<file path="src/rtl/seq_divider4_if.sv">
// Handshake/operand bundle for the sequential restoring divider.
// The controller drives start and the operands; the divider returns status and results.
interface seq_divider4_if #(
  parameter int WIDTH = 4
);
  logic             start;
  logic [WIDTH-1:0] dividend;
  logic [WIDTH-1:0] divisor;
  logic             busy;
  logic             done;
  logic [WIDTH-1:0] quotient;
  logic [WIDTH-1:0] remainder;
  logic             div_by_zero;

  modport master (
    output start, dividend, divisor,
    input  busy, done, quotient, remainder, div_by_zero
  );

  modport slave (
    input  start, dividend, divisor,
    output busy, done, quotient, remainder, div_by_zero
  );
endinterface

</file>
<file path="src/rtl/seq_divider4.sv">
// Unsigned restoring divider that produces one quotient bit per clock.
// Flow is IDLE -> CALC (WIDTH edges) -> DONE; a zero divisor skips CALC and flags div_by_zero.

// One restoring step: shift the next dividend bit into the partial remainder,
// then subtract the divisor if the result does not go negative.
module seq_divider4_step #(
  parameter int WIDTH = 4
) (
  input  logic [WIDTH-1:0] i_prem,
  input  logic             i_bit,
  input  logic [WIDTH-1:0] i_dvs,
  output logic [WIDTH-1:0] o_rem,
  output logic             o_qbit
);
  // The full partial remainder is kept: with a large divisor its MSB can be set,
  // so the trial value needs WIDTH+1 bits.
  logic [WIDTH:0] w_trial;
  logic [WIDTH:0] w_diff;

  assign w_trial = {i_prem, i_bit};
  assign w_diff  = w_trial - {1'b0, i_dvs};
  assign o_qbit  = (w_trial >= {1'b0, i_dvs});
  assign o_rem   = o_qbit ? w_diff[WIDTH-1:0] : w_trial[WIDTH-1:0];
endmodule

module seq_divider4 #(
  parameter int WIDTH = 4
) (
  input  logic          clk,
  input  logic          rst,
  seq_divider4_if.slave s
);
  localparam int CW = (WIDTH > 2) ? $clog2(WIDTH) : 1;

  typedef enum logic [1:0] {IDLE, CALC, DONE} state_t;

  state_t           r_state;
  logic [CW-1:0]    r_cnt;
  logic [WIDTH-1:0] r_dvd;
  logic [WIDTH-1:0] r_dvs;
  logic [WIDTH-1:0] r_prem;
  logic [WIDTH-1:0] r_qacc;
  logic [WIDTH-1:0] r_quot;
  logic [WIDTH-1:0] r_rem;
  logic             r_busy;
  logic             r_done;
  logic             r_dbz;
  logic             r_zpend;

  logic [WIDTH-1:0] w_nrem;
  logic             w_qbit;
  logic [WIDTH-1:0] w_qnext;

  seq_divider4_step #(.WIDTH(WIDTH)) u_step (
    .i_prem (r_prem),
    .i_bit  (r_dvd[WIDTH-1]),
    .i_dvs  (r_dvs),
    .o_rem  (w_nrem),
    .o_qbit (w_qbit)
  );

  assign w_qnext = {r_qacc[WIDTH-2:0], w_qbit};

  always_ff @(posedge clk) begin
    if (rst) begin
      r_state <= IDLE;
      r_cnt   <= '0;
      r_dvd   <= '0;
      r_dvs   <= '0;
      r_prem  <= '0;
      r_qacc  <= '0;
      r_quot  <= '0;
      r_rem   <= '0;
      r_busy  <= 1'b0;
      r_done  <= 1'b0;
      r_dbz   <= 1'b0;
      r_zpend <= 1'b0;
    end else begin
      r_done <= 1'b0;
      case (r_state)
        IDLE: begin
          // A zero divisor spends one idle cycle before DONE so its done pulse
          // lands one cycle after the capture edge; start is ignored meanwhile.
          if (r_zpend) begin
            r_zpend <= 1'b0;
            r_quot  <= '1;
            r_rem   <= r_dvd;
            r_dbz   <= 1'b1;
            r_done  <= 1'b1;
            r_state <= DONE;
          end else if (s.start) begin
            r_dvd <= s.dividend;
            r_dvs <= s.divisor;
            if (s.divisor == '0) begin
              r_zpend <= 1'b1;
            end else begin
              r_prem  <= '0;
              r_qacc  <= '0;
              r_cnt   <= CW'(WIDTH - 1);
              r_busy  <= 1'b1;
              r_state <= CALC;
            end
          end
        end
        CALC: begin
          r_prem <= w_nrem;
          r_qacc <= w_qnext;
          r_dvd  <= r_dvd << 1;
          r_cnt  <= r_cnt - 1'b1;
          if (r_cnt == '0) begin
            r_quot  <= w_qnext;
            r_rem   <= w_nrem;
            r_dbz   <= 1'b0;
            r_busy  <= 1'b0;
            r_done  <= 1'b1;
            r_state <= DONE;
          end
        end
        DONE:    r_state <= IDLE;
        default: r_state <= IDLE;
      endcase
    end
  end

  assign s.busy        = r_busy;
  assign s.done        = r_done;
  assign s.quotient    = r_quot;
  assign s.remainder   = r_rem;
  assign s.div_by_zero = r_dbz;
endmodule

</file>
<file path="src/flat_wrapper.sv">
// flat-port wrapper written by rule: the top's interface ports become plain ports
module seq_divider4_flat 
#(
  parameter int WIDTH = 4
)
  (clk, rst, s_start, s_dividend, s_divisor, s_busy, s_done, s_quotient, s_remainder, s_div_by_zero);
  seq_divider4_if #(.WIDTH(WIDTH)) s_i ();
  input  logic clk;
  input  logic rst;
  input wire logic [$bits(s_i.start)-1:0] s_start;
  input wire logic [$bits(s_i.dividend)-1:0] s_dividend;
  input wire logic [$bits(s_i.divisor)-1:0] s_divisor;
  output wire logic [$bits(s_i.busy)-1:0] s_busy;
  output wire logic [$bits(s_i.done)-1:0] s_done;
  output wire logic [$bits(s_i.quotient)-1:0] s_quotient;
  output wire logic [$bits(s_i.remainder)-1:0] s_remainder;
  output wire logic [$bits(s_i.div_by_zero)-1:0] s_div_by_zero;
  assign s_i.start = s_start;
  assign s_i.dividend = s_dividend;
  assign s_i.divisor = s_divisor;
  assign s_busy = s_i.busy;
  assign s_done = s_i.done;
  assign s_quotient = s_i.quotient;
  assign s_remainder = s_i.remainder;
  assign s_div_by_zero = s_i.div_by_zero;
  seq_divider4 #(.WIDTH(WIDTH)) u_core (.clk(clk), .rst(rst), .s(s_i));
endmodule
</file>
<file path="config.mk">
export PLATFORM = ihp-sg13g2
export DESIGN_NAME = seq_divider4_flat
export DESIGN_NICKNAME = d
export VERILOG_FILES = /design/src/rtl/seq_divider4_if.sv /design/src/rtl/seq_divider4.sv /design/src/flat_wrapper.sv
export SDC_FILE = /design/constraint.sdc
export NUM_CORES = 1
export LEC_CHECK = 0
export ABC_CLOCK_PERIOD_IN_PS = 1300
export BUFFER_PORTS_ARGS = -buffer_cell sg13g2_buf_4
export CORE_MARGIN = 25
export CORE_UTILIZATION = 35
export CTS_CLUSTER_DIAMETER = 80
export DETAILED_ROUTE_END_ITERATION = 16
export GPL_TIMING_DRIVEN = 0
export SYNTH_ARGS = -nofsm -noshare
export SYNTH_HDL_FRONTEND = slang
export SYNTH_SLANG_ARGS = --single-unit
export TNS_END_PERCENT = 5
</file>
<file path="constraint.sdc">
create_clock -name clk -period 1.3 [get_ports clk]
set_input_delay 0.26 -clock clk [delete_from_list [all_inputs] [get_ports clk]]
set_output_delay 0.26 -clock clk [all_outputs]
set_load 0.02 [all_outputs]
</file>
==> metrics.cfg, run 1 <==
[timing]
report.final.hold_viol_count = 0
period_share_pct = 94.4
finalSetupViolations = 0
slew_violations = 0
max-slew-margin-rel_pct = 90.5
finalHoldWorstSlack_ns = 0.211
fin_worst_skew_ns = 0.00673
rsz0062_at_grt = no
fin_crit_ns = 1.23
max_fanout_violation_count = 0
timing_worst_slew_pin_value_ns = 0.239
fmax_mhz = 815
timing.final.ws_setup_ns = 0.0728

[cts]
ctsLongestPathBuffers = 2
clk_root_buffer_cell = sg13g2_buf_4
clock_tree_from_tritoncts = done
cts_num_sinks = 31
clock_tree.htree_level_count = 3
clk_latency_ns = 0.22
tritoncts.num_buffers = 9
clock_slew_seen_by_the_registers_of_the_worst_setup_and_hold_paths_ns = 0.04

[critical_path]
cpMostUsedCell = sg13g2_buf_2
critical_path_peak_fanout = 8
path_cells = buf_2 -> buf_2 -> nand2_1 -> a21o_1 -> buf_2 -> buf_2 -> nor3_1 -> nor3_1
timing.reg2reg.setup_slack_ns = 0.07
worst_ep_arrival_time_ns = 1.33
startpoint_type = flop
timing.critical_path.depth = 8
path_delay_family = buffers and inverters
reg2reg_to = u_core.s.quotient[0]
cp-end-kind = flop
timing.critical_path.slowest_cell_delay_ns = 0.19
cp.buffers_inverters = 4
depth_of_the_worst_register_to_register_path = 8
crit_slowest_cell = sg13g2_dfrbpq_1
worst_reg2reg_startpoint = u_core.r_state[0]
crit_type = reg -> reg
cp_data_required_time_ns = 1.40
critical_path.startpoint = u_core.r_state[0]

[die]
core_area_um2 = 7890
dieWidth_um = 141
die_height_um = 141
placementRows = 23
num_io_pins = 22
start_util_pct = 37.0
taps = 0
die_area_um2 = 20000

[routing]
drt_pre_antenna_iters = 4
ant_nets_after_route = 0
detail_route.wirelength.metal2_mm = 2.98
metal4WireLength_um = 101
totalWireLength_mm = 5.71
top_layer = Metal5
routedWlPerCell_um = 22.9
via_per_inst = 5.67
initialDrtViolationCount = 48
remaining_drc_errors = 0
wl_metal3_mm = 2.63
routed-via-count = 1411

[finish]
diodes = 0
final_core_utilization_pct = 46.6
fraction_of_final_layout_cells_with_drive_strength_greater_than_1_pct = 18.5
design.final.nets = 261
area_delta_synth_final_pct = 25.9

[logic_synthesis]
post_synth.cell_area_avg_um2 = 16.3
ys_ff_latch = 31
syn_area_um2 = 2920
yosysSeqAreaShare_pct = 52.0
yosysWarningCount = 1
synth_cells = 179
ys_types = 29

[place]
place.gp.congestion = 0.488
preCtsSetupSlack_ns = -0.261
port_buffers = 20
detailed_place_hpwl_mm = 4.49

[power]
powerDensity_nw_per_um2 = 596
p_total_mw = 2.19
ir_drop_mv = 3.06
power.static_leakage_nw = 279

[flow_run]
max_cap_violations = 0

[hold_path]
min-delay-start = s_divisor[2]
hold_class = in -> reg
min_to = u_core.r_dvs[2]
hold-path-cell-count = 3

[global_route]
initial_antenna_violation_count = 0
largest_net_degree_at_the_start_of_global_routing = 9
global_router_s_overall_resource_usage_pct = 4.26
first_global_vias = 1466
gr-total-overflow = 0
grt_first_pass_wirelength_mm = 9.09

[outcome]
outcome = complete, no violations

-- worst min-delay path, cell delays in order --
cell	delay, ns
sg13g2_buf_4	0.06
sg13g2_nand2_1	0.03
sg13g2_a21oi_1	0.05
-- layout by cell type, fill, tap and decap left out --
master	netlist	routed
sg13g2_nand3b_1	2	2
sg13g2_nand3_1	2	2
sg13g2_buf_8	1	2
sg13g2_a21o_1	4	4
sg13g2_inv_1	6	7
sg13g2_nand2_1	16	16
sg13g2_buf_1	4	8
sg13g2_o21ai_1	7	7
sg13g2_xnor2_1	2	2
sg13g2_buf_2	4	7
sg13g2_nor3_2	1	1
sg13g2_dfrbpq_1	31	31
sg13g2_a21oi_2	1	1
sg13g2_tiehi	1	31
sg13g2_a221oi_1	8	8
sg13g2_and4_1	2	2
sg13g2_nor2_1	19	19
sg13g2_xor2_1	2	2
sg13g2_nor2b_1	9	8
sg13g2_or4_1	2	2
sg13g2_a21oi_1	21	21
sg13g2_nor2b_2	2	3
sg13g2_nand2b_1	9	9
sg13g2_and2_1	1	1
sg13g2_nor3_1	15	15
sg13g2_or3_1	1	1
sg13g2_buf_4	0	31
sg13g2_nor2_2	1	1
sg13g2_a22oi_1	3	3
sg13g2_or2_1	2	2
-- stage by stage --
step	std cells	cell area (um^2)	setup TNS, ns
after floorplan	209	3140	0
after global placement	229	3430	0
after detailed placement	239	3500	-1.75
after CTS	249	3650	0
after global routing	249	3680	0
final	249	3680	0
-- per-layer routing --
metal   GRT usage, %  vias up
Metal2          9.92      622
Metal5             0        -
Metal1             -      762
Metal3          7.37       25
Metal4             0        2
-- timing repair --
action,CTS,global route
setup endpoints to repair,13,15
hold buffers,0,0
setup buffers,0,0
pin swaps,0,0
gates cloned,0,0
resized for setup,5,6
-- state kept, by name (all words and copies together) (netlist names) --
name and flops:
u_core.r_cnt 2, u_core.s.div_by_zero 1, u_core.s.quotient 4, u_core.r_prem 4, u_core.s.remainder 4, u_core.r_dvs 4, u_core.s.busy 1, u_core.r_state 2
u_core.r_zpend 1, u_core.r_dvd 4, u_core.r_qacc 3, u_core.s.done 1
-- synth_stat cells, drive strengths merged --
| master | number | area (um^2) |
|---|---|---|
| and4 | 2 | 29.0 |
| xnor2 | 2 | 29.0 |
| tiehi | 1 | 7.26 |
| nand2 | 16 | 116 |
| a21oi | 22 | 205 |
| inv | 6 | 32.7 |
| o21ai | 7 | 63.5 |
| a21o | 4 | 50.8 |
| nor2b | 11 | 107 |
| a221oi | 8 | 116 |
| xor2 | 2 | 29.0 |
| a22oi | 3 | 32.5 |
| nand3b | 2 | 25.4 |
| nand2b | 9 | 81.6 |
| nor2 | 20 | 149 |
| and2 | 1 | 9.07 |
| dfrbpq | 31 | 1520 |
| or4 | 2 | 29.0 |
| buf | 9 | 88.9 |
| nor3 | 16 | 152 |
| or3 | 1 | 12.7 |
| nand3 | 2 | 18.1 |
| or2 | 2 | 18.1 |
-- power breakdown --
group          switching, mW  internal (mW)
combinational          0.165          0.142
sequential            0.0312           1.37
clock                  0.225          0.255
total                  0.420           1.77
-- how the worst max path moves through the flow --
| stage | end | slack (ns) |
|---|---|---|
| 6_report | u_core.s.quotient[0] | 0.07 |
| 5_1_grt | u_core.s.remainder[2] | 0.003 |
| 4_1_cts | u_core.r_cnt[1] | 0.001 |
| 3_5_place_dp | u_core.r_cnt[1] | -0.26 |
| 3_3_place_gp | u_core.r_cnt[1] | 0.11 |
| 2_1_floorplan | u_core.s.remainder[0] | 0.29 |
-- cells by family after synthesis --
group | count (synthesis) | synth area share (%)
AO/OA/AOI/OAI | 44 | 16.0
XOR/XNOR | 4 | 1.99
buffers and inverters | 15 | 4.16
flip-flops | 31 | 52.0
other | 1 | 0.248
AND/OR/NAND/NOR | 84 | 25.6
-- area by class of cell --
cell class / instances / area [um^2]
clock buffer: 9 / 131
tie: 31 / 225
timing repair buffer: 30 / 399
inverter: 6 / 32.7
buffer: 9 / 88.9
clock inverter: 1 / 5.44
fill: 484 / 4210
sequential: 31 / 1520
multi-input combinational: 132 / 1280
No activity file was read; power rests on OpenSTA's default activity.
==> run 2, diff against run 1 <==
ABC_CLOCK_PERIOD_IN_PS = 1320   (was 1300)
clock period = 1.32 ns   (was 1.3 ns; I/O delays follow)
==> run 2 against run 1 <==
Against the previous run: design area is 0.39% lower; worst setup slack gained 0.018 ns; sequential share of layout area grew 0.16 points; largest power group unchanged; critical path depth increased by 1; clock skew about the same; sequential power barely moved; sequential cell count stayed put; cell count unchanged; clock-buffer cell count stayed put; routed wire length decreased by 0.14%; via count fell by 0.57%.
==> metrics.cfg, run 2 (synthesis gave the netlist of run 1 again) <==
[global_route]
use_metal3_pct = 7.37  ; unchanged
groute.layer.metal2.usage_pct = 9.92  ; unchanged
gr-total-overflow = 0  ; unchanged
grt_most_used_layer = Metal2
metal4_usage_pct = 0  ; unchanged
global_router_s_overall_resource_usage_pct = 4.26  ; unchanged
largest_net_degree_at_the_start_of_global_routing = 9  ; unchanged
first_global_vias = 1466  ; unchanged
grt_first_pass_wirelength_mm = 9.09  ; unchanged
initial_antenna_violation_count = 0  ; unchanged

[critical_path]
crit_type = reg -> reg
path_delay_family = buffers and inverters
timing.reg2reg.setup_slack_ns = 0.09  ; +0.02 ns
cp-end-kind = flop
depth_of_the_worst_register_to_register_path = 9  ; +1
critical_path.startpoint = u_core.r_state[1]
reg2reg_to = u_core.r_cnt[1]
startpoint_type = flop
critical_path_peak_fanout = 8  ; unchanged
worst_ep_arrival_time_ns = 1.32  ; about the same
cp_data_required_time_ns = 1.41  ; about the same
crit_slowest_cell = sg13g2_dfrbpq_1
cp.buffers_inverters = 5  ; +1
path_cells = buf_2 -> buf_2 -> nor2b_2 -> buf_8 -> buf_4 -> a21oi_2 -> buf_4 -> or3_1 -> a21oi_1
timing.critical_path.slowest_cell_delay_ns = 0.17  ; -0.02 ns
worst_reg2reg_startpoint = u_core.r_state[1]

[die]
placementRows = 23  ; unchanged
die_height_um = 141  ; unchanged
taps = 0  ; unchanged
core_area_um2 = 7890  ; unchanged
die_area_um2 = 20000  ; unchanged
start_util_pct = 37.0  ; unchanged
num_io_pins = 22  ; unchanged
dieWidth_um = 141  ; unchanged

[routing]
routed-via-count = 1403  ; -0.57%
totalWireLength_mm = 5.70  ; -0.14%
via_per_inst = 5.63  ; -0.57%
remaining_drc_errors = 0  ; unchanged
routedWlPerCell_um = 22.9  ; -0.14%
drt_pre_antenna_iters = 4  ; unchanged
ant_nets_after_route = 0  ; unchanged
initialDrtViolationCount = 63  ; +31%

[finish]
diodes = 0  ; unchanged
layout_common_cells = 31 x sg13g2_buf_4, 31 x sg13g2_dfrbpq_1, 31 x sg13g2_tiehi
final_core_utilization_pct = 46.4  ; -0.18 points
design.final.nets = 261  ; unchanged
area_delta_synth_final_pct = 25.4
post_route_design_area_um2 = 3660  ; -0.39%
fraction_of_final_layout_cells_with_drive_strength_greater_than_1_pct = 18.5  ; unchanged

[cts]
clk_root_buffer_cell = sg13g2_buf_4
post_cts_hold_buffer_count = 0  ; unchanged
clk_latency_ns = 0.22  ; about the same
clock_tree.htree_level_count = 3  ; unchanged
tritoncts.num_buffers = 9  ; unchanged
ctsLongestPathBuffers = 2  ; unchanged
post-cts-setup-buffer-count = 0  ; unchanged
cts_num_sinks = 31  ; unchanged
clock_tree_from_tritoncts = done
clock_slew_seen_by_the_registers_of_the_worst_setup_and_hold_paths_ns = 0.04  ; about the same

[power]
ir_drop_mv = 3.01  ; -1.5%
p_total_mw = 2.15  ; -1.8%
power.static_leakage_nw = 280  ; +0.23%
powerDensity_nw_per_um2 = 588  ; -1.4%

[timing]
final_sum_of_negative_setup_slack_ns = 0  ; unchanged
report.final.hold_viol_count = 0  ; unchanged
slew_violations = 0  ; unchanged
max_fanout_violation_count = 0  ; unchanged
fin_crit_ns = 1.23  ; +0.00194 ns
timing_worst_slew_pin_value_ns = 0.223  ; -0.0157 ns
timing.final.ws_setup_ns = 0.0908  ; +0.0181 ns
fmax_mhz = 814  ; -0.16%
max-slew-margin-rel_pct = 91.1  ; +0.62 points
rsz0062_at_grt = no
fin_worst_skew_ns = 0.00673  ; +0.00000608 ns
finalSetupViolations = 0  ; unchanged
period_share_pct = 93.1  ; -1.3 points

[outcome]
outcome = complete, no violations

[hold_path]
min_to = u_core.r_dvs[2]
hold_class = in -> reg
hold-path-cell-count = 3  ; unchanged
min-delay-start = s_divisor[2]

[place]
preCtsSetupSlack_ns = -0.241  ; +0.0200 ns
place.gp.congestion = 0.488  ; unchanged
post_dp_cell_area_um2 = 3500  ; unchanged
detailed_place_hpwl_mm = 4.49  ; unchanged
port_buffers = 20  ; unchanged

[flow_run]
max_cap_violations = 0  ; unchanged

-- run 2: cell types whose count changed in the layout (fill, tap and decap cells not counted) --
cell and change:
sg13g2_buf_2 +1, sg13g2_buf_8 -1
-- run 2: worst max-delay path by stage --
stage	endpoint	slack, ns	depth (start not counted)
3_5_place_dp	u_core.r_cnt[1]	-0.24	9
6_report	u_core.r_cnt[1]	0.09	9
4_1_cts	u_core.r_cnt[1]	0.02	9
5_1_grt	u_core.r_cnt[1]	0.006	9
2_1_floorplan	u_core.s.remainder[0]	0.31	6
3_3_place_gp	u_core.r_cnt[1]	0.12	6
-- run 2: worst reg2reg max path: cells and delay by family (launching register included) --
family | cells | stage delay (ns)
simple gates | 2 | 0.26
flops | 1 | 0.17
buf+inv | 5 | 0.53
compound gates | 2 | 0.13
-- run 2: power by group --
| part | switching, mW | internal (mW) | total [mW] |
|---|---|---|---|
| Clock | 0.221 | 0.251 | 0.472 |
| Sequential | 0.0306 | 1.35 | 1.38 |
| Combinational | 0.160 | 0.136 | 0.296 |
-- run 2: final cells by class --
class / instances / area (um^2)
Inverter: 6 / 32.7
Fill cell: 484 / 4220
Sequential cell: 31 / 1520
Clock buffer: 9 / 131
Clock inverter: 1 / 5.44
Multi-Input combinational cell: 132 / 1280
Tie cell: 31 / 225
Buffer: 9 / 88.9
Timing Repair Buffer: 30 / 385
-- run 2: per-layer routing --
layer | routed length, um | part of all wire [%]
Metal2 | 2850 | 50
Metal3 | 2620 | 46
Metal4 | 232 | 4.1
Metal5 | 0 | 0
-- run 2: repair_timing --
| action | CTS | global route |
|---|---|---|
| gates resized for setup | 5 | 4 |
| setup endpoints to repair | 10 | 14 |
| gates cloned | 0 | 0 |
-- run 2: through the flow --
stage,cells,hold WS [ns]
after floorplan,209,0.283
after global placement,229,0.300
after detailed placement,239,0.301
after CTS,249,0.201
after global routing,249,0.196
final,249,0.214
